This design was run with a modified .lib file in place of the original IHP SG13G2 PDK's. Gate delays, capacitances and power were changed (see the excerpt below), so these are not the results of the original IHP SG13G2. The PDK's .lef, .gds and wire RC files are unchanged.

`src/rtl/core_ctrl_pkg.sv`:
```
// Shared types for the NPU core sequencer: state encoding, inst payload layout and
// the inst bit-index map also used by core-level benches.
package core_ctrl_pkg;

  localparam int unsigned INST_W = 17;
  localparam int unsigned ADDR_W = 4;
  localparam int unsigned NUM_W  = 4;
  localparam int unsigned CNT_W  = 5;

  localparam int unsigned OFIFO_RD   = 16;
  localparam int unsigned QK_ADD_MSB = 15;
  localparam int unsigned QK_ADD_LSB = 12;
  localparam int unsigned P_ADD_MSB  = 11;
  localparam int unsigned P_ADD_LSB  = 8;
  localparam int unsigned EXE        = 7;
  localparam int unsigned LOAD       = 6;
  localparam int unsigned QRD        = 5;
  localparam int unsigned QWR        = 4;
  localparam int unsigned KRD        = 3;
  localparam int unsigned KWR        = 2;
  localparam int unsigned PRD        = 1;
  localparam int unsigned PWR        = 0;

  typedef enum logic [3:0] {
    ST_IDLE  = 4'd0,
    ST_WR_Q  = 4'd1,
    ST_WR_K  = 4'd2,
    ST_LD_K  = 4'd3,
    ST_GAP   = 4'd4,
    ST_EXE   = 4'd5,
    ST_DRAIN = 4'd6,
    ST_RD_P  = 4'd7,
    ST_DONE  = 4'd8
  } state_e;

  // Field order mirrors the inst bit-index map above, MSB first.
  typedef struct packed {
    logic              ofifo_rd;
    logic [ADDR_W-1:0] qk_add;
    logic [ADDR_W-1:0] p_add;
    logic              execute;
    logic              load;
    logic              qmem_rd;
    logic              qmem_wr;
    logic              kmem_rd;
    logic              kmem_wr;
    logic              pmem_rd;
    logic              pmem_wr;
  } inst_t;

endpackage

```
`src/rtl/core_ctrl_if.sv`:
```
// Host/core-side signal bundle of core_ctrl; slave is the controller view,
// master is the host/stimulus view.
interface core_ctrl_if;
  import core_ctrl_pkg::*;

  logic              start;
  logic [NUM_W-1:0]  num_q;
  logic [NUM_W-1:0]  num_k;
  logic              in_valid;
  logic              in_ready;
  logic              ofifo_valid;
  logic [INST_W-1:0] inst;
  logic              rd_valid;
  logic [ADDR_W-1:0] rd_idx;
  logic              busy;
  logic              done;
  logic              err;

  modport master (
    output start, num_q, num_k, in_valid, ofifo_valid,
    input  in_ready, inst, rd_valid, rd_idx, busy, done, err
  );

  modport slave (
    input  start, num_q, num_k, in_valid, ofifo_valid,
    output in_ready, inst, rd_valid, rd_idx, busy, done, err
  );

endinterface

```
`src/rtl/core_ctrl_wdog.sv`:
```
// DRAIN wait counter and sticky error flag; only built when CORE_CTRL_WDOG_EN is defined.
`ifdef CORE_CTRL_WDOG_EN
module core_ctrl_wdog #(
  parameter int unsigned WDOG_CYC = 64
) (
  input  logic clk_i,
  input  logic rst_ni,
  input  logic drain_i,
  input  logic valid_i,
  input  logic clr_i,
  output logic fire_c_o,
  output logic err_o
);

  localparam int unsigned WAIT_W = (WDOG_CYC > 1) ? $clog2(WDOG_CYC) : 1;

  logic [WAIT_W-1:0] wait_q, wait_d;
  logic              err_q, err_d;

  // Fires on the WDOG_CYC-th consecutive empty DRAIN cycle.
  assign fire_c_o = drain_i && !valid_i && (wait_q == WAIT_W'(WDOG_CYC - 1));

  always_comb begin
    wait_d = '0;
    err_d  = err_q;
    if (drain_i && !valid_i && !fire_c_o) begin
      wait_d = wait_q + WAIT_W'(1);
    end
    if (clr_i) begin
      err_d = 1'b0;
    end else if (fire_c_o) begin
      err_d = 1'b1;
    end
  end

  always_ff @(posedge clk_i or negedge rst_ni) begin
    if (!rst_ni) begin
      wait_q <= '0;
      err_q  <= 1'b0;
    end else begin
      wait_q <= wait_d;
      err_q  <= err_d;
    end
  end

  assign err_o = err_q;

endmodule
`endif

```
`src/rtl/core_ctrl.sv`:
```
// Sequencer for one NPU core pass: Q/K load, K-to-array load, execute, OFIFO drain, psum read.
// Define CORE_CTRL_WDOG_EN to add the DRAIN watchdog (err output); otherwise DRAIN waits forever.
module core_ctrl
  import core_ctrl_pkg::*;
#(
  parameter int unsigned col      = 8,
  parameter int unsigned GAP_CYC  = 4,
  parameter int unsigned WDOG_CYC = 64
) (
  input  logic       clk,
  input  logic       reset,
  core_ctrl_if.slave bus
);

  if (col == 0 || GAP_CYC < 1 || GAP_CYC > 15 || WDOG_CYC < 2) begin : g_param_chk
    $error("core_ctrl: parameter out of range");
  end

  state_e            state_q, state_d;
  logic [CNT_W-1:0]  cnt_q, cnt_d;
  logic [NUM_W-1:0]  nq_q, nq_d;
  logic [NUM_W-1:0]  nk_q, nk_d;
  inst_t             inst_q, inst_d;
  logic              rd_valid_q, rd_valid_d;
  logic [ADDR_W-1:0] rd_idx_q, rd_idx_d;
  logic              busy_q, busy_d;
  logic              done_q, done_d;
  logic [CNT_W-1:0]  nq_last, nk_last;
  logic              wdog_fire_c;
  logic              wdog_err;

  assign nq_last = CNT_W'(nq_q);
  assign nk_last = CNT_W'(nk_q);

  // Next state and next inst: inst is the registered decode of this cycle's state and inputs.
  always_comb begin
    state_d    = state_q;
    cnt_d      = cnt_q + CNT_W'(1);
    nq_d       = nq_q;
    nk_d       = nk_q;
    inst_d     = '0;
    rd_valid_d = 1'b0;
    rd_idx_d   = '0;

    unique case (state_q)
      ST_IDLE: begin
        if (bus.start) begin
          nq_d    = bus.num_q;
          nk_d    = bus.num_k;
          state_d = ST_WR_Q;
        end
      end
      ST_WR_Q: begin
        cnt_d = cnt_q;
        if (bus.in_valid) begin
          inst_d.qmem_wr = 1'b1;
          inst_d.qk_add  = ADDR_W'(cnt_q);
          cnt_d          = cnt_q + CNT_W'(1);
          if (cnt_q == nq_last) state_d = ST_WR_K;
        end
      end
      ST_WR_K: begin
        cnt_d = cnt_q;
        if (bus.in_valid) begin
          inst_d.kmem_wr = 1'b1;
          inst_d.qk_add  = ADDR_W'(cnt_q);
          cnt_d          = cnt_q + CNT_W'(1);
          if (cnt_q == nk_last) state_d = ST_LD_K;
        end
      end
      // Array load trails the K SRAM read by its one-cycle latency.
      ST_LD_K: begin
        if (cnt_q <= nk_last) begin
          inst_d.kmem_rd = 1'b1;
          inst_d.qk_add  = ADDR_W'(cnt_q);
        end
        inst_d.load = (cnt_q != '0);
        if (cnt_q == nk_last + CNT_W'(1)) state_d = ST_GAP;
      end
      ST_GAP: begin
        if (cnt_q == CNT_W'(GAP_CYC - 1)) state_d = ST_EXE;
      end
      ST_EXE: begin
        if (cnt_q <= nq_last) begin
          inst_d.qmem_rd = 1'b1;
          inst_d.qk_add  = ADDR_W'(cnt_q);
        end
        inst_d.execute = (cnt_q != '0);
        if (cnt_q == nq_last + CNT_W'(1)) state_d = ST_DRAIN;
      end
      // Show-ahead OFIFO: the row is on its output, so pop and store in one cycle.
      ST_DRAIN: begin
        cnt_d = cnt_q;
        if (bus.ofifo_valid) begin
          inst_d.ofifo_rd = 1'b1;
          inst_d.pmem_wr  = 1'b1;
          inst_d.p_add    = ADDR_W'(cnt_q);
          cnt_d           = cnt_q + CNT_W'(1);
          if (cnt_q == nq_last) state_d = ST_RD_P;
        end else if (wdog_fire_c) begin
          state_d = ST_DONE;
        end
      end
      ST_RD_P: begin
        if (cnt_q <= nq_last) begin
          inst_d.pmem_rd = 1'b1;
          inst_d.p_add   = ADDR_W'(cnt_q);
        end
        if (cnt_q != '0) begin
          rd_valid_d = 1'b1;
          rd_idx_d   = ADDR_W'(cnt_q - CNT_W'(1));
        end
        if (cnt_q == nq_last + CNT_W'(1)) state_d = ST_DONE;
      end
      ST_DONE: begin
        state_d = ST_IDLE;
      end
      default: begin
        state_d = ST_IDLE;
      end
    endcase

    if (state_d != state_q) cnt_d = '0;
    busy_d = (state_d != ST_IDLE);
    done_d = (state_q == ST_DONE);
  end

  always_ff @(posedge clk or negedge reset) begin
    if (!reset) begin
      state_q    <= ST_IDLE;
      cnt_q      <= '0;
      nq_q       <= '0;
      nk_q       <= '0;
      inst_q     <= '0;
      rd_valid_q <= 1'b0;
      rd_idx_q   <= '0;
      busy_q     <= 1'b0;
      done_q     <= 1'b0;
    end else begin
      state_q    <= state_d;
      cnt_q      <= cnt_d;
      nq_q       <= nq_d;
      nk_q       <= nk_d;
      inst_q     <= inst_d;
      rd_valid_q <= rd_valid_d;
      rd_idx_q   <= rd_idx_d;
      busy_q     <= busy_d;
      done_q     <= done_d;
    end
  end

`ifdef CORE_CTRL_WDOG_EN
  core_ctrl_wdog #(
    .WDOG_CYC (WDOG_CYC)
  ) u_wdog (
    .clk_i    (clk),
    .rst_ni   (reset),
    .drain_i  (state_q == ST_DRAIN),
    .valid_i  (bus.ofifo_valid),
    .clr_i    ((state_q == ST_IDLE) && bus.start),
    .fire_c_o (wdog_fire_c),
    .err_o    (wdog_err)
  );
`else
  assign wdog_fire_c = 1'b0;
  assign wdog_err    = 1'b0;
`endif

  // in_ready is a pure state decode so the host sees no input-to-output path.
  assign bus.in_ready = (state_q == ST_WR_Q) || (state_q == ST_WR_K);
  assign bus.inst     = inst_q;
  assign bus.rd_valid = rd_valid_q;
  assign bus.rd_idx   = rd_idx_q;
  assign bus.busy     = busy_q;
  assign bus.done     = done_q;
  assign bus.err      = wdog_err;

endmodule

```
`src/flat_wrapper.sv`:
```
// flat-port wrapper written by rule: the top's interface ports become plain ports
module core_ctrl_flat import core_ctrl_pkg::*;
#(
  parameter int unsigned col      = 8,
  parameter int unsigned GAP_CYC  = 4,
  parameter int unsigned WDOG_CYC = 64
)
  (clk, reset, bus_start, bus_num_q, bus_num_k, bus_in_valid, bus_ofifo_valid, bus_in_ready, bus_inst, bus_rd_valid, bus_rd_idx, bus_busy, bus_done, bus_err);
  core_ctrl_if bus_i ();
  input  logic clk;
  input  logic reset;
  input wire logic [$bits(bus_i.start)-1:0] bus_start;
  input wire logic [$bits(bus_i.num_q)-1:0] bus_num_q;
  input wire logic [$bits(bus_i.num_k)-1:0] bus_num_k;
  input wire logic [$bits(bus_i.in_valid)-1:0] bus_in_valid;
  input wire logic [$bits(bus_i.ofifo_valid)-1:0] bus_ofifo_valid;
  output wire logic [$bits(bus_i.in_ready)-1:0] bus_in_ready;
  output wire logic [$bits(bus_i.inst)-1:0] bus_inst;
  output wire logic [$bits(bus_i.rd_valid)-1:0] bus_rd_valid;
  output wire logic [$bits(bus_i.rd_idx)-1:0] bus_rd_idx;
  output wire logic [$bits(bus_i.busy)-1:0] bus_busy;
  output wire logic [$bits(bus_i.done)-1:0] bus_done;
  output wire logic [$bits(bus_i.err)-1:0] bus_err;
  assign bus_i.start = bus_start;
  assign bus_i.num_q = bus_num_q;
  assign bus_i.num_k = bus_num_k;
  assign bus_i.in_valid = bus_in_valid;
  assign bus_i.ofifo_valid = bus_ofifo_valid;
  assign bus_in_ready = bus_i.in_ready;
  assign bus_inst = bus_i.inst;
  assign bus_rd_valid = bus_i.rd_valid;
  assign bus_rd_idx = bus_i.rd_idx;
  assign bus_busy = bus_i.busy;
  assign bus_done = bus_i.done;
  assign bus_err = bus_i.err;
  core_ctrl #(.col(col), .GAP_CYC(GAP_CYC), .WDOG_CYC(WDOG_CYC)) u_core (.clk(clk), .reset(reset), .bus(bus_i));
endmodule
```
`config.mk`:
```
export PLATFORM = ihp-sg13g2
export DESIGN_NAME = core_ctrl_flat
export DESIGN_NICKNAME = d
export VERILOG_FILES = /design/src/rtl/core_ctrl_pkg.sv /design/src/rtl/core_ctrl_if.sv /design/src/rtl/core_ctrl_wdog.sv /design/src/rtl/core_ctrl.sv /design/src/flat_wrapper.sv
export SDC_FILE = /design/constraint.sdc
export NUM_CORES = 1
export LEC_CHECK = 0
export BUFFER_PORTS_ARGS = -buffer_cell sg13g2_buf_2
export CAP_MARGIN = 20
export CORE_AREA = 17 17 98 101
export DETAILED_ROUTE_END_ITERATION = 6
export DIE_AREA = 0 0 115 118
export LIB_FILES = /design/modified/sg13g2_stdcell_typ_1p20V_25C.lib
export PLACE_DENSITY = 0.84
export SETUP_SLACK_MARGIN = 0.15
export SLEW_MARGIN = 20
export SYNTH_ARGS = -nofsm -noshare
export SYNTH_HDL_FRONTEND = slang
export SYNTH_HIERARCHICAL = 1
export SYNTH_SLANG_ARGS = --single-unit
export TNS_END_PERCENT = 10
```
`constraint.sdc`:
```
create_clock -name clk -period 2.5 [get_ports clk]
set_clock_uncertainty 0.1 [all_clocks]
set_input_delay 0.125 -clock clk [delete_from_list [all_inputs] [get_ports clk]]
set_output_delay 0.125 -clock clk [all_outputs]
set_load 0.03 [all_outputs]
```
`ihp-sg13g2_excerpts/config.mk`:
```
# Excerpt of ihp-sg13g2/config.mk
# A value set with ?= is a default, which the design's own settings replace.
export DONT_USE_CELLS += \
sg13g2_lgcp_1 \
sg13g2_sighold \
sg13g2_slgcp_1 \
sg13g2_dfrbp_2
export IO_PLACER_V ?= Metal2
export IO_PLACER_H ?= Metal3
export MIN_ROUTING_LAYER    ?= Metal2
export MAX_ROUTING_LAYER    ?= Metal5
```
`ihp-sg13g2_excerpts/tech.lef`:
```
# Excerpt of ihp-sg13g2/lef/sg13g2_tech.lef
LAYER Metal2
  TYPE ROUTING ;
  DIRECTION VERTICAL ;
  PITCH 0.48 ;
  WIDTH 0.20 ;
END Metal2
LAYER Metal3
  TYPE ROUTING ;
  DIRECTION HORIZONTAL ;
  PITCH 0.42 ;
  WIDTH 0.20 ;
END Metal3
LAYER Metal4
  TYPE ROUTING ;
  DIRECTION VERTICAL ;
  PITCH 0.48 ;
  WIDTH 0.20 ;
END Metal4
LAYER Metal5
  TYPE ROUTING ;
  DIRECTION HORIZONTAL ;
  PITCH 0.42 ;
  WIDTH 0.20 ;
END Metal5
# Excerpt of ihp-sg13g2/lef/sg13g2_stdcell.lef
SITE CoreSite
  CLASS CORE ;
  SIZE 0.48 BY 3.78 ;
END CoreSite
```
`ihp-sg13g2_excerpts/setRC.tcl`:
```
# Excerpt of ihp-sg13g2/setRC.tcl
# kohm/um and pF/um, for estimates until the routed wires are extracted.
set_layer_rc -layer Metal2 -resistance 2.53519E-03 -capacitance 1.69121E-04
set_layer_rc -layer Metal3 -resistance 1.54329E-03 -capacitance 1.82832E-04
set_layer_rc -layer Metal4 -resistance 6.31424E-04 -capacitance 1.66454E-04
set_layer_rc -layer Metal5 -resistance 6.84051E-04 -capacitance 8.57431E-05
set_wire_rc -signal -resistance 2.07259E-03 -capacitance 1.73072E-04
set_wire_rc -clock -resistance 2.48603E-03 -capacitance 1.44812E-04
```
`ihp-sg13g2_excerpts/modified/cells.lib`:
```
/* modified .lib: these are not the original PDK's values */
/* Excerpt of the modified library that the flow read. Cells: for some kinds of gate, the type with
   the most instances after synthesis (run 1). Some cells of the worst setup path after layout (run
   1) are included. Delay tables are given for some arcs of that path, cut to the rows and columns
   near its slews and loads. Of an arc's conditions, only those that set its delay on the path are
   kept. Further tables are examples, with their first few index points only. Other cells,
   attributes and tables are omitted. */
/* /design/modified/sg13g2_stdcell_typ_1p20V_25C.lib (modified) */
library (sg13g2_stdcell_typ_1p20V_25C) {
  delay_model : table_lookup;
  capacitive_load_unit (1,pf);
  leakage_power_unit : "1pW";
  time_unit : "1ns";
  voltage_unit : "1V";
  input_threshold_pct_fall : 50;
  input_threshold_pct_rise : 50;
  nom_voltage : 1.2;
  output_threshold_pct_fall : 50;
  output_threshold_pct_rise : 50;
  slew_lower_threshold_pct_fall : 20;
  slew_lower_threshold_pct_rise : 20;
  slew_upper_threshold_pct_fall : 80;
  slew_upper_threshold_pct_rise : 80;
  power_lut_template (POWER_7x7ds1) {
    variable_1 : input_transition_time;
    variable_2 : total_output_net_capacitance;
  }
  lu_table_template (TIMING_DELAY_7x7ds1) {
    variable_1 : input_net_transition;
    variable_2 : total_output_net_capacitance;
  }
  power_lut_template (passive_POWER_7x1ds1) {
    variable_1 : input_transition_time;
  }
  cell (sg13g2_a21o_1) {
    area : 12.7008;
    pin (X) {
      direction : "output";
      function : "((A1*A2)+B1)";
      timing () {
        related_pin : "B1";
        timing_sense : positive_unate;
        timing_type : combinational;
        when : "(A1 * !A2)";
        cell_fall (TIMING_DELAY_7x7ds1) {
          index_1 ("0.0186, 0.0966, 0.174, 0.3294");
          index_2 ("0.0234, 0.039");
          values ( \
            "0.128445, 0.158282", \
            "0.155654, 0.185755", \
            "0.176509, 0.20677", \
            "0.207193, 0.23769" \
          );
        }
      }
    }
    pin (A1) {
      direction : "input";
      capacitance : 0.0032611;
    }
    pin (A2) {
      direction : "input";
      capacitance : 0.00336881;
    }
    pin (B1) {
      direction : "input";
      capacitance : 0.00315796;
    }
  }
  cell (sg13g2_a21oi_1) {
    area : 9.072;
    cell_leakage_power : 145.386;
    pin (Y) {
      direction : "output";
      function : "!((A1*A2)+B1)";
    }
    pin (A1) {
      direction : "input";
      capacitance : 0.0036167;
    }
    pin (A2) {
      direction : "input";
      capacitance : 0.00365939;
    }
    pin (B1) {
      direction : "input";
      capacitance : 0.00345395;
    }
  }
  cell (sg13g2_and2_1) {
    area : 9.072;
    cell_leakage_power : 198.158;
    pin (X) {
      direction : "output";
      function : "(A*B)";
      timing () {
        related_pin : "A";
        timing_sense : positive_unate;
        timing_type : combinational;
        cell_rise (TIMING_DELAY_7x7ds1) {
          index_1 ("0.0186, 0.0966, 0.174");
          index_2 ("0.001, 0.0234");
          values ( \
            "0.0769051, 0.156695", \
            "0.114245, 0.195164", \
            "0.138749, 0.220626" \
          );
        }
      }
    }
    pin (A) {
      direction : "input";
      capacitance : 0.00259341;
    }
    pin (B) {
      direction : "input";
      capacitance : 0.00258684;
    }
  }
  cell (sg13g2_buf_1) {
    area : 7.2576;
    cell_leakage_power : 152.237;
    pin (X) {
      direction : "output";
      function : "A";
      timing () {
        related_pin : "A";
        timing_sense : positive_unate;
        timing_type : combinational;
        cell_rise (TIMING_DELAY_7x7ds1) {
          index_1 ("0.0186, 0.0966");
          index_2 ("0.001, 0.0234");
          values ( \
            "0.0407547, 0.0945583", \
            "0.0680389, 0.122367" \
          );
        }
      }
    }
    pin (A) {
      direction : "input";
      capacitance : 0.0024671;
    }
  }
  cell (sg13g2_dfrbpq_1) {
    area : 48.9888;
    cell_leakage_power : 454.359;
    pin (Q) {
      direction : "output";
      function : "IQ";
      timing () {
        related_pin : "CLK";
        timing_sense : non_unate;
        timing_type : rising_edge;
        cell_rise (TIMING_DELAY_7x7ds1) {
          index_1 ("0.0186, 0.0966");
          index_2 ("0.0234, 0.039");
          values ( \
            "0.245927, 0.294008", \
            "0.288269, 0.336479" \
          );
        }
      }
    }
    pin (CLK) {
      direction : "input";
      capacitance : 0.00384986;
      internal_power () {
        rise_power (passive_POWER_7x1ds1) {
          index_1 ("0.0186, 0.0966");
          values ( \
            "0.00905838, 0.00874161" \
          );
        }
      }
    }
    pin (D) {
      direction : "input";
      capacitance : 0.00197327;
    }
    pin (RESET_B) {
      direction : "input";
      capacitance : 0.00707046;
    }
    ff (IQ,IQN) {
      clear : "RESET_B'";
      clocked_on : "CLK";
      next_state : "D";
    }
  }
  cell (sg13g2_inv_1) {
    area : 5.4432;
    cell_leakage_power : 66.7834;
    pin (Y) {
      direction : "output";
      function : "!(A)";
      timing () {
        related_pin : "A";
        timing_sense : negative_unate;
        timing_type : combinational;
        cell_rise (TIMING_DELAY_7x7ds1) {
          index_1 ("0.0186, 0.0966");
          index_2 ("0.001, 0.0234");
          values ( \
            "0.0234438, 0.0967825", \
            "0.0454101, 0.145212" \
          );
        }
      }
    }
    pin (A) {
      direction : "input";
      capacitance : 0.00312552;
    }
  }
  cell (sg13g2_mux2_1) {
    area : 18.144;
    cell_leakage_power : 320.241;
    pin (X) {
      direction : "output";
      function : "(!S*A0)+(S*A1)";
      timing () {
        related_pin : "A0";
        timing_sense : positive_unate;
        timing_type : combinational;
        cell_rise (TIMING_DELAY_7x7ds1) {
          index_1 ("0.0186, 0.0966");
          index_2 ("0.001, 0.0234");
          values ( \
            "0.0847611, 0.160528", \
            "0.122863, 0.198986" \
          );
        }
      }
      internal_power () {
        related_pin : "S";
        rise_power (POWER_7x7ds1) {
          index_1 ("0.0186, 0.0966, 0.174");
          index_2 ("0.001, 0.0234");
          values ( \
            "0.00626297, 0.00652559", \
            "0.00619995, 0.00644924", \
            "0.00617842, 0.00637886" \
          );
        }
      }
    }
    pin (A0) {
      direction : "input";
      capacitance : 0.00375374;
    }
    pin (A1) {
      direction : "input";
      capacitance : 0.00389422;
    }
    pin (S) {
      direction : "input";
      capacitance : 0.00681792;
    }
  }
  cell (sg13g2_nand2_1) {
    area : 7.2576;
    cell_leakage_power : 63.3716;
    pin (Y) {
      direction : "output";
      function : "!(A*B)";
    }
    pin (A) {
      direction : "input";
      capacitance : 0.00398258;
    }
    pin (B) {
      direction : "input";
      capacitance : 0.00410981;
    }
  }
  cell (sg13g2_nand3_1) {
    area : 9.072;
    pin (Y) {
      direction : "output";
      function : "!(A*B*C)";
      timing () {
        related_pin : "B";
        timing_sense : negative_unate;
        timing_type : combinational;
        cell_fall (TIMING_DELAY_7x7ds1) {
          index_1 ("0.0966, 0.174, 0.3294");
          index_2 ("0.001, 0.0234, 0.039");
          values ( \
            "0.0975401, 0.27437, 0.389338", \
            "0.118617, 0.313172, 0.430147", \
            "0.147037, 0.379488, 0.505546" \
          );
        }
      }
      timing () {
        related_pin : "C";
        timing_sense : negative_unate;
        timing_type : combinational;
        cell_rise (TIMING_DELAY_7x7ds1) {
          index_1 ("0.0966, 0.174, 0.3294");
          index_2 ("0.001, 0.0234");
          values ( \
            "0.0759569, 0.171698", \
            "0.097514, 0.215494", \
            "0.126267, 0.284862" \
          );
        }
      }
    }
    pin (A) {
      direction : "input";
      capacitance : 0.00397408;
    }
    pin (B) {
      direction : "input";
      capacitance : 0.0041531;
    }
    pin (C) {
      direction : "input";
      capacitance : 0.00411125;
    }
  }
  cell (sg13g2_nand4_1) {
    area : 10.8864;
    pin (Y) {
      direction : "output";
      function : "!(A*B*C*D)";
      timing () {
        related_pin : "D";
        timing_sense : negative_unate;
        timing_type : combinational;
        cell_rise (TIMING_DELAY_7x7ds1) {
          index_1 ("0.174, 0.3294");
          index_2 ("0.001, 0.0234, 0.039");
          values ( \
            "0.107694, 0.221899, 0.281552", \
            "0.141043, 0.293341, 0.366271" \
          );
        }
        cell_fall (TIMING_DELAY_7x7ds1) {
          index_1 ("0.0966, 0.174");
          index_2 ("0.001, 0.0234, 0.039");
          values ( \
            "0.133817, 0.356682, 0.507861", \
            "0.155595, 0.385526, 0.537367" \
          );
        }
      }
    }
    pin (A) {
      direction : "input";
      capacitance : 0.00396202;
    }
    pin (B) {
      direction : "input";
      capacitance : 0.00415427;
    }
    pin (C) {
      direction : "input";
      capacitance : 0.00418012;
    }
    pin (D) {
      direction : "input";
      capacitance : 0.00413909;
    }
  }
  cell (sg13g2_nor2_1) {
    area : 7.2576;
    cell_leakage_power : 96.1913;
    pin (Y) {
      direction : "output";
      function : "!(A+B)";
      timing () {
        related_pin : "A";
        timing_sense : negative_unate;
        timing_type : combinational;
        cell_rise (TIMING_DELAY_7x7ds1) {
          index_1 ("0.0186, 0.0966, 0.174");
          index_2 ("0.001, 0.0234");
          values ( \
            "0.0423674, 0.174646", \
            "0.0662667, 0.20608", \
            "0.0792527, 0.233508" \
          );
        }
      }
      internal_power () {
        related_pin : "B";
        rise_power (POWER_7x7ds1) {
          index_1 ("0.0186, 0.0966");
          index_2 ("0.001, 0.0234, 0.039");
          values ( \
            "0.00118087, 0.00140174, 0.00140306", \
            "0.00113677, 0.00126783, 0.00128661" \
          );
        }
      }
    }
    pin (A) {
      direction : "input";
      capacitance : 0.00310149;
    }
    pin (B) {
      direction : "input";
      capacitance : 0.00297744;
    }
  }
  cell (sg13g2_o21ai_1) {
    area : 9.072;
    cell_leakage_power : 154.501;
    pin (Y) {
      direction : "output";
      function : "!((A1+A2)*B1)";
      timing () {
        related_pin : "A1";
        timing_sense : negative_unate;
        timing_type : combinational;
        cell_rise (TIMING_DELAY_7x7ds1) {
          index_1 ("0.0186, 0.0966");
          index_2 ("0.001, 0.0234, 0.039");
          values ( \
            "0.0895676, 0.29966, 0.443519", \
            "0.127767, 0.343083, 0.48732" \
          );
        }
      }
    }
    pin (A1) {
      direction : "input";
      capacitance : 0.0032704;
    }
    pin (A2) {
      direction : "input";
      capacitance : 0.00324038;
    }
    pin (B1) {
      direction : "input";
      capacitance : 0.00311334;
    }
  }
  cell (sg13g2_or4_2) {
    area : 16.3296;
    cell_leakage_power : 141.171;
    pin (X) {
      direction : "output";
      function : "(A+B+C+D)";
      timing () {
        related_pin : "A";
        timing_sense : positive_unate;
        timing_type : combinational;
        cell_rise (TIMING_DELAY_7x7ds1) {
          index_1 ("0.0186, 0.0966");
          index_2 ("0.001, 0.0468");
          values ( \
            "0.0955893, 0.188605", \
            "0.151412, 0.244734" \
          );
        }
      }
    }
    pin (A) {
      direction : "input";
      capacitance : 0.0025936;
    }
    pin (B) {
      direction : "input";
      capacitance : 0.00252008;
    }
    pin (C) {
      direction : "input";
      capacitance : 0.00248813;
    }
    pin (D) {
      direction : "input";
      capacitance : 0.00240184;
    }
  }
  cell (sg13g2_tielo) {
    area : 7.2576;
    cell_leakage_power : 37.6012;
    pin (L_LO) {
      direction : "output";
      function : "0";
    }
  }
  cell (sg13g2_xnor2_1) {
    area : 14.5152;
    cell_leakage_power : 208.401;
    pin (Y) {
      direction : "output";
      function : "!(A^B)";
      timing () {
        related_pin : "A";
        timing_sense : non_unate;
        timing_type : combinational;
        cell_rise (TIMING_DELAY_7x7ds1) {
          index_1 ("0.0186, 0.0966");
          index_2 ("0.001, 0.0234, 0.039");
          values ( \
            "0.0712589, 0.244204, 0.362015", \
            "0.107339, 0.286344, 0.404631" \
          );
        }
      }
    }
    pin (A) {
      direction : "input";
      capacitance : 0.00640884;
    }
    pin (B) {
      direction : "input";
      capacitance : 0.00580067;
    }
  }
}
```
(results with the modified .lib)
# == Yosys cells after proc, flatten, opt, wreduce, memory -nomap -nowiden ==
# Cells that the tools add are included.
# word_totals
output_inout_bits,26
word_cells,85
regBits,40
# classes
eq_ne,16
n_reduce_logical,7
n_addsub,4
n_mux,38
magnitude_cmp,2
# op_table
cell,count
4-bit two-way mux,17
4-bit one-hot mux with 8 select lines,1
"4-bit by 3-bit == test with 1-bit output, second input constant",4
5-bit two-way mux,3
1-bit two-way mux,14
4-bit one-hot mux with 3 select lines,1
"4-bit by 1-bit adder with 5-bit output, second input constant",2
5-bit by 4-bit == test with 1-bit output,2
5-bit == test,2
5-bit by 4-bit less-or-equal comparator with 1-bit output,2
5-bit one-hot mux with 2 select lines,1
"4-bit by 2-bit == test with 1-bit output, second input constant",2
4-bit one-hot mux with 2 select lines,1
"5-bit by 1-bit adder with 5-bit output, second input constant",1
"5-bit by 2-bit == test with 1-bit output, second input constant",1
5-bit nonzero test,1
"4-bit by 1-bit == test with 1-bit output, second input constant",1
"4-bit == test, second input constant",1
4-bit zero test,1
4-bit != test,1
2-bit AND reduction,2
4-bit nonzero test,1
"4-bit by 1-bit subtractor with 4-bit output, second input constant",1
"3-bit by 1-bit != test with 1-bit output, second input constant",1
3 further kinds,3

# == Logic depth before layout (Yosys ltp) ==
# Gate-level depths: netlist (run 1).
# logic_depth
word_depth,7
ltp_mapped,9
ltp_nobuf,7

# == Least setup slack after synthesis (run 1) ==
# OpenSTA, ideal clock, no wires.
# synth_path
kind,register -> register
startpoint,reg u_core.nk_q[3]
endpoint,reg u_core.cnt_q[0]
setup_ns,0.137
path_stages_with_launch,8
t_arrival_ns,1.409
setup_slack_ns,0.853
period_less_slack_ns,1.647
cell_sequence,dfrbpq_1 > xor2_1 > mux2_1 > o21ai_1 > nand3b_1 > a221oi_1 > a221oi_1 > mux2_1
# synth_via
elab_chain_len,7
elab_cells_between_ends,12
# synth_rtl
item,line_no,text
from (decl),core_ctrl.sv:22,"logic [NUM_W-1:0] nk_q, nk_d;"
from (signal assigned),core_ctrl.sv:143,nk_q <= nk_d;
4-bit by 1-bit adder with 5-bit output / 5-bit by 4-bit == test with 1-bit output (equally long branches),"core_ctrl.sv:78, core_ctrl.sv:68",
5-bit == test / 4-bit two-way mux (equally long branches),"core_ctrl.sv:78, core_ctrl.sv:68",
4-bit two-way mux (on tied branches),"core_ctrl.sv:78, core_ctrl.sv:64",
4-bit one-hot mux with 8 select lines *,core_ctrl.sv:45,unique case (state_q)
4-bit != test *,core_ctrl.sv:123,if (state_d != state_q) cnt_d = '0;
3-bit by 2-bit != test with 1-bit output (no line) / 3-bit by 1-bit != test with 1-bit output (equally long branches),--,
2-bit AND reduction (no line),--,
to (signal assigned),core_ctrl.sv:141,cnt_q <= cnt_d;
to (decl),core_ctrl.sv:20,"logic [CNT_W-1:0] cnt_q, cnt_d;"
# Every way passes the cells marked *; elsewhere a longest branch is shown, timed or not.
# A chain may end at the register's enable or synchronous reset.

# == Worst setup path after layout (run 1) ==
# layout_path
startpoint,reg u_core.nq_q[0]
endpoint,reg u_core.cnt_q[1]
# layout_via
elab_chain_len,7
elab_cells_between_ends,15
# layout_rtl
item,line_no,text
from (decl),core_ctrl.sv:21,"logic [NUM_W-1:0] nq_q, nq_d;"
from (signal assigned),core_ctrl.sv:142,nq_q <= nq_d;
4-bit by 1-bit adder with 5-bit output / 5-bit by 4-bit == test with 1-bit output (equally long branches),--,
5-bit == test (tied with other cells),"core_ctrl.sv:89, core_ctrl.sv:113",
4-bit two-way mux (on tied branches),--,
4-bit one-hot mux with 8 select lines *,core_ctrl.sv:45,
4-bit != test *,core_ctrl.sv:123,
3-bit by 2-bit != test with 1-bit output (no line) / 3-bit by 1-bit != test with 1-bit output (equally long branches),--,
2-bit AND reduction (no line),--,
# Marked as above.

# == Cells and area after synthesis (run 1), for the excerpt's cell types ==
# synth_cell_usage
cell_type,count,area_um2
dfrbpq_1,40,1959.6
nor2_1,23,166.9
inv_1,16,87.1
nand2_1,15,108.9
mux2_1,11,199.6
nand3_1,11,99.8
a21oi_1,10,90.7
xnor2_1,9,130.6
o21ai_1,7,63.5
nand4_1,6,65.3
and2_1,6,54.4
buf_1,5,36.3
a21o_1,2,25.4
or4_2,1,16.3
tielo,1,7.3
types not in the excerpt (13),62,694.7
all cells,225,3806.4

# == Worst setup path after layout (run 1), arc by arc ==
# Extracted parasitics: loads include the wires, and delays are computed at the effective capacitance, not at the whole load.
# layout_path_start
kind,register -> register
launch_clk_at_ns,0.1859
# layout_arcs
cell_type,arc,edge_in_out,input_wire_delay_ns,in_slew_ns,fanout,load_pF,cell_delay_ns,out_arrival_ns
dfrbpq_1,CLK to Q,rise to rise,0.0000,0.0378,8,0.0369,0.2975,0.4834
nand3_1,B to Y,rise to fall,0.0006,0.1717,4,0.0252,0.3247,0.8086
nand4_1,D to Y,fall to rise,0.0008,0.2832,1,0.0051,0.1572,0.9666
nand4_1,D to Y,rise to fall,0.0000,0.1143,3,0.0154,0.2828,1.2494
nand3_1,C to Y,fall to rise,0.0002,0.2468,2,0.0131,0.1848,1.4344
nand4_1,D to Y,rise to fall,0.0001,0.1364,2,0.0092,0.2284,1.6629
a21o_1,B1 to X,fall to fall,0.0001,0.1734,4,0.0239,0.1770,1.8400
nor2_1,A to Y,fall to rise,0.0004,0.0729,1,0.0039,0.0768,1.9172
# layout_capture
t_arrival_ns,1.9172
required_time_ns,2.4492
setup_slack_ns,0.5320

(results with the modified .lib)
==> results.toml, run 1 <==
[sta]
grt_setup_unrepaired = "no"
timing_worst_slew_pin_value_ns = 0.345
tns_ns = 0
drv_slew = 0
drv_fanout = 0
post-route-period-util = 0.787
slew_headroom = 0.862
clock.fmax_mhz = 508
finalSetupViolations = 0
report.final.hold_viol_count = 0
final_period_minus_worst_setup_slack_ns = 1.97

[floorplan]
core_region_area_sq_um = 6400
floorplan.initialDensity = 0.595
floorplan.rows = 21
fp.dieArea_sq_um = 13600
dieWidth_um = 115
nWellTaps = 0
pin_count = 39
die_height_um = 118

[cts]
cts_buffers = 9
cts_tree = "done"
postCtsResizedCells = 0
worstSkewPairLatency_ns = 0.19
cts_setup_buffers = 0
cts.htree.levels = 3
cts-root-buf = "buf_4"
cts.sinks = 40
clockBufferDepth = 2
cts.reportedPaths.clkPinSlew_ns = 0.04
cts.hold.buffers_added = 0

[yosys]
post_synth_instance_area_sq_um = 3810
ys.warnings.count = 4
sequential_area_share_after_synthesis = 0.515
synth_area_leader_cell = "dfrbpq_1"
netlist_instances = 225
synthDistinctLibCells = 28
postSynthRegisterBits = 40
syn_avg_cell_area_sq_um = 16.9
synthesis.nets = 238
yosysTopAreaCellShare = 0.515
synth_top_cells_by_area = "dfrbpq_1 (51%), mux2_1 (5.2%), nor2b_1 (5.0%)"

[critical_path]
regToRegEndpoint = "u_core/cnt_q[1]$_DFFE_PN0P_"
critical_path_depth = 7
crit_slowest_cell = "nand3_1"
crit_fanout = 8
critical_path_required_ns = 2.45
regToRegSetupSlack_ns = 0.53
number_of_buffer_and_inverter_stages_on_the_critical_path = 0
critPathKind = "reg -> reg"
worstReg2RegStart = "u_core/nq_q[0]$_DFFE_PN0P_"
critPathMostFrequentCell = "nand4_1"
worst-r2r-cell-count = 7
cpLargestDelayFamily = "simple AND/OR/NAND/NOR gates"
start_kind = "flip-flop"
slowest_delay_ns = 0.32
crit_end_element = "flip-flop"
timing.critical_path.arrival_ns = 1.92
crit_path_cell_trace = "nand3_1 -> nand4_1 -> nand4_1 -> nand3_1 -> nand4_1 -> a21o_1 -> nor2_1"

[global_route]
grt_use_total = 0.0700
largest_net_degree_at_the_start_of_global_routing = 9
overflow = 0
first_global_vias = 1723
antenna_violations_before_repair = 0
grt_first_pass_wirelength_um = 10400

[route]
residual_antenna_violating_net_count_after_detailed_routing = 0
metal2Wirelength_um = 3310
remaining_drc_errors = 0
wl_metal4_um = 275
route.detailed.wl_per_inst_um = 23.6
vias = 1707
totalWireLength_um = 6430
dr.pass1.iters = 4
vias_per_cell = 6.25
detailedRoute.firstIterationViolations = 111
dr_wl_metal3_um = 2840

[placed_design]
place.gp.congestion = 0.469
post-dp-hpwl_um = 4910
numPortBuffers = 37
placedInstanceArea_sq_um = 4110

[pwr]
ir_drop_mv = 4.58
static-leakage-power_nw = 124
power.density_cell_area_nw_per_um2 = 513
totalPowerFinal_mw = 2.18

[finish]
drive_above_1_share = 0.172
n_fill_cell = 327
layout.nets = 288
postLayoutCellArea_sq_um = 4240
antenna_cells = 0
layout_common_cells = "dfrbpq_1 (40), buf_2 (37), nor2_1 (23), nor2b_1 (21), inv_1 (16)"
area.growth.synth_to_final_pct = 11.4
layout_commonest_cell = "dfrbpq_1"

[hold_path]
holdCritPathClass = "in -> reg"
min_from = "bus_num_k[3]"
min_delay_worst_endpoint = "u_core/nk_q[3]$_DFFE_PN0P_"
hold_path_depth = 2

[run]
max-cap-violations = 0

[status]
outcome = "finished, final reports clean"
sequential cells by signal, indices dropped and copies added, names as in the netlist:
name	flops
u_core/bus.rd_valid	1
u_core/cnt_q	5
u_core/nk_q	4
u_core/bus.busy	1
u_core/bus.rd_idx	4
u_core/bus.done	1
u_core/bus.inst	16
u_core/state_q	4
u_core/nq_q	4
cell type report:
class | count | area, sq um | area share
multi-input combinational | 158 | 1630 | 0.385
sequential | 40 | 1960 | 0.462
inverter | 16 | 87.1 | 0.0205
timing repair buffer | 49 | 423 | 0.0997
clock buffer | 9 | 131 | 0.0308
tie | 1 | 7.26 | 0.00171
metrics by stage:
step / setup WS (ns) / hold slack (ns) / util / instances
6_report: 0.532 / 0.0312 / 0.663 / 273
5_1_grt: 0.344 / 0.0111 / 0.663 / 273
4_1_cts: 0.547 / 0.0200 / 0.663 / 273
3_5_place_dp: 0.560 / 0.227 / 0.642 / 264
3_3_place_gp: 0.622 / 0.225 / 0.642 / 264
2_1_floorplan: 0.853 / 0.133 / - / 225
report_power, final:
part / switching, mW / internal, mW / total [mW]
Sequential: 0.132 / 0.910 / 1.04
Combinational: 0.554 / 0.290 / 0.844
Clock: 0.162 / 0.129 / 0.291
cells in the mapped netlist, drive strengths merged:
cell,n
nand2b,5
tielo,1
a221oi,3
nor4,3
nand3b,7
xnor2,9
or3,1
a22oi,6
a21oi,10
buf,10
dfrbpq,40
or4,2
o21ai,7
nor2b,21
inv,16
nand3,11
nor3,4
mux2,11
nor2,23
nand4,6
and2,6
xor2,4
nand2,15
and3,2
a21o,2
layer usage:
metal,track usage,part of all wire,vias up
Metal1,-,-,891
Metal2,0.179,0.52,772
Metal3,0.103,0.44,44
Metal4,0.00613,0.043,0
Metal5,0,0,-
how the worst max path moves through the flow:
stage	start	to	slack, ns
global route	u_core/nq_q[0]$_DFFE_PN0P_	u_core/cnt_q[1]$_DFFE_PN0P_	0.34
detailed placement	u_core/nq_q[0]$_DFFE_PN0P_	u_core/cnt_q[1]$_DFFE_PN0P_	0.56
floorplan	u_core/nk_q[3]$_DFFE_PN0P_	u_core/cnt_q[0]$_DFFE_PN0P_	0.85
CTS	u_core/nq_q[0]$_DFFE_PN0P_	u_core/cnt_q[1]$_DFFE_PN0P_	0.55
finish	u_core/nq_q[0]$_DFFE_PN0P_	u_core/cnt_q[1]$_DFFE_PN0P_	0.53
global placement	u_core/nq_q[0]$_DFFE_PN0P_	u_core/cnt_q[4]$_DFFE_PN0P_	0.62
kinds of logic (layout without fill, tap and decap cells):
family / Yosys count / after routing / share of synthesized area
AND/OR/NAND/NOR: 106 / 106 / 0.252
flip-flops: 40 / 40 / 0.515
AO/OA/AOI/OAI: 28 / 28 / 0.0757
buffers and inverters: 26 / 74 / 0.0539
XOR/XNOR: 13 / 13 / 0.0496
multiplexers: 11 / 11 / 0.0524
other: 1 / 1 / 0.00191
(Power assumes the default switching activity.)
==> run 2, diff against run 1 <==
Settings changed: CORE_AREA 17 17 98 101 to 17 17 105 108, DIE_AREA 0 0 115 118 to 0 0 122 125, PLACE_DENSITY 0.84 to 0.75.
Clock period 2.5 ns to 1.66 ns, I/O delays scaled along.
(results with the modified .lib)
==> run 2 against run 1 <==
Largest cell class unchanged. Setup slack got worse by 0.52 ns. Design area grew 18%. Largest power group is now combinational logic. Clock-buffer cell count increased by 7. Highest routed layer is now Metal5.
==> results.toml, run 2 (same netlist as run 1, synthesis figures left out) <==
[sta]
slew_headroom = 0.894
timing_worst_slew_pin_value_ns = 0.267
timing.final.ws_setup_ns = 0.0107
post-route-period-util = 0.994
worst_hold_slack_ns = 0.0506
clock.fmax_mhz = 606
report.final.hold_viol_count = 0
finalSetupViolations = 0
drv_fanout = 0
grt_setup_unrepaired = "yes"
final_period_minus_worst_setup_slack_ns = 1.65
drv_slew = 0

[finish]
largest_register_ffs = 16
area.growth.synth_to_final_pct = 31.1
antenna_cells = 0
drive_above_1_share = 0.222
layout_commonest_cell = "buf_1"
final_core_utilization = 0.657
layout.nets = 360
layout_common_cells = "buf_1 (69), buf_2 (48), dfrbpq_1 (30), nor2_1 (22), nor2b_1 (19)"
postLayoutCellArea_sq_um = 4990

[placed_design]
post-place-ws_ns = -0.0855
numPortBuffers = 37
place.gp.congestion = 0.478
post-dp-hpwl_um = 5670
placedInstanceArea_sq_um = 4440

[route]
vias_per_cell = 5.78
wl_metal4_um = 485
top_layer = "Metal5"
vias = 2036
detailedRoute.firstIterationViolations = 162
dr_wl_metal3_um = 3300
dr.pass1.iters = 4
residual_antenna_violating_net_count_after_detailed_routing = 0
metal2Wirelength_um = 3820
remaining_drc_errors = 0
route.detailed.wl_per_inst_um = 21.7
totalWireLength_um = 7640

[cts]
cts.htree.levels = 3
cts_buffers = 9
clockBufferDepth = 2
cts.sinks = 40
cts_tree = "done"
cts-root-buf = "buf_4"
cts.reportedPaths.clkPinSlew_ns = 0.04
worstSkewPairLatency_ns = 0.19

[pwr]
static-leakage-power_nw = 157
ir_drop_mv = 9.85
totalPowerFinal_mw = 3.77
power.density_cell_area_nw_per_um2 = 755

[floorplan]
fp.dieArea_sq_um = 15300
pin_count = 39
floorplan.rows = 23
nWellTaps = 0
core_region_area_sq_um = 7600
dieWidth_um = 122
die_height_um = 125
floorplan.initialDensity = 0.501

[hold_path]
holdCritPathClass = "in -> async"

[global_route]
grt_first_pass_wirelength_um = 12700
overflow = 0
first_global_vias = 2099
antenna_violations_before_repair = 0
largest_net_degree_at_the_start_of_global_routing = 9
grt_use_total = 0.0744

[critical_path]
start_kind = "flip-flop"
timing.critical_path.arrival_ns = 1.61
critPathKind = "reg -> reg"
crit_end_element = "flip-flop"
regToRegEndpoint = "u_core/cnt_q[0]$_DFFE_PN0P_"
worstReg2RegStart = "u_core/cnt_q[3]$_DFFE_PN0P_"
worst-r2r-cell-count = 10
crit_fanout = 6
regToRegSetupSlack_ns = 0.01
critical_path_required_ns = 1.62

[status]
outcome = "finished, final reports clean"

[run]
max-cap-violations = 0
==> run 2: cell types whose count changed in the layout (fill, tap and decap cells not counted), sizes merged <==
| cell | change |
|---|---|
| buf | +70 |
| dlygate4sd3 | +9 |
==> run 2: power by group <==
group          switching (mW)  total [mW]  internal (mW)
Sequential              0.153        1.54           1.39
Clock                   0.271       0.511          0.240
Combinational            1.03        1.72          0.686
==> run 2: what timing repair did <==
item / in CTS / in global routing
hold buffers: 9 / 0
resized for setup: 17 / 9
gates cloned: 0 / 0
endpoints found under the hold margin: 9 / 0
endpoints found under the setup margin: 9 / 14
pin swaps: 10 / 5
setup buffers: 19 / 1
==> run 2: layer usage <==
metal / vias up / GRT usage
Metal1: 1041 / -
Metal2: 907 / 0.184
Metal3: 84 / 0.116
Metal4: 4 / 0.00450
Metal5: - / 0
==> run 2: area by class of cell <==
type | count | area [sq um]
Fill cell | 393 | 2600
Sequential cell | 40 | 1980
Multi-Input combinational cell | 158 | 1670
Timing Repair Buffer | 121 | 1060
Clock buffer | 16 | 181
Inverter | 16 | 88.9
Tie cell | 1 | 7.26
==> run 2: worst max-delay path, stage by stage, from the launching register on <==
cell and delay, ns:
dfrbpq_2 0.22, buf_2 0.09, buf_4 0.10, nor2b_2 0.14, nor3_2 0.06, nor2b_2 0.10, buf_2 0.07, a221oi_1 0.16
nand4_1 0.22, a221oi_1 0.12, mux2_1 0.15
==> run 2: how the worst max path moves through the flow <==
stage                                start                     endpoint  cells past startpoint
2_1_floorplan   u_core/nk_q[3]$_DFFE_PN0P_  u_core/cnt_q[0]$_DFFE_PN0P_                      7
3_3_place_gp   u_core/cnt_q[3]$_DFFE_PN0P_  u_core/cnt_q[0]$_DFFE_PN0P_                     10
3_5_place_dp   u_core/cnt_q[3]$_DFFE_PN0P_  u_core/cnt_q[0]$_DFFE_PN0P_                     10
4_1_cts        u_core/cnt_q[3]$_DFFE_PN0P_  u_core/cnt_q[0]$_DFFE_PN0P_                     10
5_1_grt        u_core/cnt_q[2]$_DFFE_PN0P_  u_core/cnt_q[0]$_DFFE_PN0P_                      8
6_report       u_core/cnt_q[3]$_DFFE_PN0P_  u_core/cnt_q[0]$_DFFE_PN0P_                     10
==> run 2: metrics by stage <==
step,setup TNS [ns],cells
floorplan,0,225
global placement,-0.268,307
detailed placement,-0.384,307
CTS,0,351
global route,-0.502,352
finish,0,352
==> run 3, diff against run 2 <==
Settings changed: ABC_AREA from default to 1, CORE_AREA 17 17 105 108 to 17 17 109 112, DIE_AREA 0 0 122 125 to 0 0 126 129, PLACE_DENSITY 0.75 to 0.74.
(results with the modified .lib)
==> run 3 against run 2 <==
Non-clock buffer count decreased by 13. First-iteration DRC count grew 2.5%. Synthesized area increased by 9.2%. Utilization shrank 2.4 points. Design area is 5.5% higher. Combinational power decreased by 6%. Critical path depth increased by 3. Flip-flop and latch count is the same. Via count grew 6.9%. Final cell count grew 13%. Largest power group unchanged. Highest routed layer unchanged.
==> results.toml, run 3 <==
[status]
outcome = "finished, final reports clean"

[critical_path]
crit_slowest_cell = "dfrbpq_2"
critical_path_required_ns = 1.62
crit_end_element = "flip-flop"
regToRegEndpoint = "u_core/cnt_q[4]$_DFFE_PN0P_"
cpLargestDelayFamily = "simple AND/OR/NAND/NOR gates"
crit_path_cell_trace = "buf_1 -> nor2_2 -> buf_2 -> inv_4 -> nand2_2 -> nor3_2 -> a21oi_2 -> nand2_2 -> nor2_2 -> nand2_2 -> nor2b_2 -> nor3_2 -> nor2b_2"
worst-r2r-cell-count = 13
critPathKind = "reg -> reg"
number_of_buffer_and_inverter_stages_on_the_critical_path = 3
worstReg2RegStart = "u_core/cnt_q[3]$_DFFE_PN0P_"
crit_fanout = 6
regToRegSetupSlack_ns = 0.11
start_kind = "flip-flop"
critPathMostFrequentCell = "nand2_2"
slowest_delay_ns = 0.28
critical_path_depth = 13
timing.critical_path.arrival_ns = 1.50

[cts]
cts.htree.levels = 3
cts_buffers = 9
worstSkewPairLatency_ns = 0.19
cts.sinks = 40
clockBufferDepth = 2
cts_tree = "done"
cts-root-buf = "buf_4"
cts.reportedPaths.clkPinSlew_ns = 0.04

[floorplan]
core_region_area_sq_um = 8320
floorplan.initialDensity = 0.500
floorplan.rows = 24
pin_count = 39
fp.dieArea_sq_um = 16300
dieWidth_um = 126
die_height_um = 129
nWellTaps = 0

[global_route]
largest_net_degree_at_the_start_of_global_routing = 9
first_global_vias = 2108
overflow = 0
grt_use_total = 0.0711
grt_first_pass_wirelength_um = 12700
antenna_violations_before_repair = 0

[pwr]
static-leakage-power_nw = 180
power.density_cell_area_nw_per_um2 = 681
ir_drop_mv = 5.77

[sta]
grt_setup_unrepaired = "yes"
timing_worst_slew_pin_value_ns = 0.262
drv_slew = 0
drv_fanout = 0
slew_headroom = 0.895
final_period_minus_worst_setup_slack_ns = 1.55
report.final.hold_viol_count = 0
timing.final.ws_setup_ns = 0.112
finalSetupViolations = 0
post-route-period-util = 0.932
tns_ns = 0
clock.fmax_mhz = 646

[placed_design]
post-dp-hpwl_um = 5730
place.gp.congestion = 0.481
numPortBuffers = 37
post-place-ws_ns = 0.0347

[run]
max-cap-violations = 0

[finish]
largest_register_ffs = 16
area.growth.synth_to_final_pct = 26.6
layout_common_cells = "nor2_1 (59), buf_1 (51), buf_2 (48), inv_1 (31), nor2_2 (28)"
drive_above_1_share = 0.386
layout.nets = 411
layout_commonest_cell = "nor2_1"
n_fill_cell = 432
antenna_cells = 0

[yosys]
ys.warnings.count = 4
synthMostInstantiatedCell = "nor2_1"
synthesis.nets = 301
sequential_area_share_after_synthesis = 0.471
synth-main-ff-cell = "dfrbpq_1"
synthDistinctLibCells = 29
syn_avg_cell_area_sq_um = 14.4
yosysTopAreaCellShare = 0.471
synth_top_cells_by_area = "dfrbpq_1 (47%), nor2_1 (13%), inv_1 (4.8%)"
netlist_instances = 288
post_synth_instance_area_sq_um = 4160
synth_area_leader_cell = "dfrbpq_1"
postSynthRegisterBits = 40
post_synth_most_frequent_cells = "nor2_1 (76), dfrbpq_1 (40), inv_1 (37)"

[route]
residual_antenna_violating_net_count_after_detailed_routing = 0
vias = 2177
vias_per_cell = 5.50
dr.pass1.iters = 4
remaining_drc_errors = 0
route.detailed.wl_per_inst_um = 20.9
totalWireLength_um = 8270
detailedRoute.firstIterationViolations = 166

[hold_path]
holdCritPathClass = "in -> async"
[run 3: cell count changes after synthesis, sizes merged, moves of 6 or more]
cell,change
a21oi,+11
nand4,-6
nor2b,-10
inv,+30
nor2,+64
nor3,+13
mux2,-10
nand3b,-7
nand2,+16
[run 3: what timing repair did]
action	CTS	global route
setup buffers	25	17
pin swaps	11	21
gates cloned	0	0
endpoints found under the hold margin	8	0
hold buffers	8	0
gates resized for setup	28	35
setup endpoints to repair	11	16
[run 3: final cells by class]
class	instances	area, sq um	share of cell area
sequential	40	1980	0.377
inverter	46	314	0.0596
clock buffer	9	131	0.0248
timing repair buffer	108	960	0.182
tie	1	7.26	0.00138
multi-input combinational	192	1870	0.355
[run 3: per-stage QoR]
stage / instance area (sq um) / power, mW / cells / utilization / hold WS, ns
3_5_place_dp: 4480 / 2.78 / 337 / 0.539 / 0.180
6_report: 5260 / 3.59 / 396 / 0.633 / 0.0182
4_1_cts: 5000 / 3.38 / 379 / 0.601 / 0.0157
3_3_place_gp: 4480 / 2.75 / 337 / 0.539 / 0.173
5_1_grt: 5260 / 3.85 / 396 / 0.633 / 0.00711
2_1_floorplan: 4160 / 2.48 / 288 / - / 0.0907
[run 3: worst max path at each step]
stage / from / end / slack (ns)
detailed placement: u_core/cnt_q[0]$_DFFE_PN0P_ / u_core/cnt_q[3]$_DFFE_PN0P_ / 0.03
global placement: u_core/cnt_q[0]$_DFFE_PN0P_ / u_core/cnt_q[3]$_DFFE_PN0P_ / 0.08
CTS: u_core/cnt_q[1]$_DFFE_PN0P_ / u_core/bus.busy$_DFF_PN0_ / 0.14
global route: u_core/cnt_q[3]$_DFFE_PN0P_ / u_core/cnt_q[4]$_DFFE_PN0P_ / 0.02
floorplan: u_core/nk_q[1]$_DFFE_PN0P_ / u_core/cnt_q[0]$_DFFE_PN0P_ / 0.28
finish: u_core/cnt_q[3]$_DFFE_PN0P_ / u_core/cnt_q[4]$_DFFE_PN0P_ / 0.11
[run 3: worst register-to-register path, delay by kind of cell, from the launching register on]
| kind | cells | stage delay (ns) |
|---|---|---|
| buffers and inverters | 3 | 0.20 |
| DFF | 1 | 0.28 |
| and+or+nand+nor | 9 | 0.74 |
| AOI/OAI and AO/OA | 1 | 0.09 |
[run 3: cells by family after synthesis]
family	share of synthesized area
mux	0.00436
flops	0.471
simple gates	0.324
buf+inv	0.113
xor+xnor	0.0140
other cells	0.00175
compound gates	0.0720
[run 3: power by group]
| part | internal [mW] | switching (mW) | total, mW |
|---|---|---|---|
| registers | 1.36 | 0.159 | 1.52 |
| logic | 0.529 | 1.08 | 1.61 |
| clock network | 0.194 | 0.258 | 0.453 |
[run 3: layer usage]
layer | share of wire | up-vias | global-route usage | wire (um)
Metal1 | - | 1136 | - | -
Metal2 | 0.52 | 946 | 0.183 | 4300
Metal3 | 0.41 | 89 | 0.105 | 3380
Metal4 | 0.068 | 6 | 0.00812 | 563
Metal5 | 0.0040 | - | 0 | 33
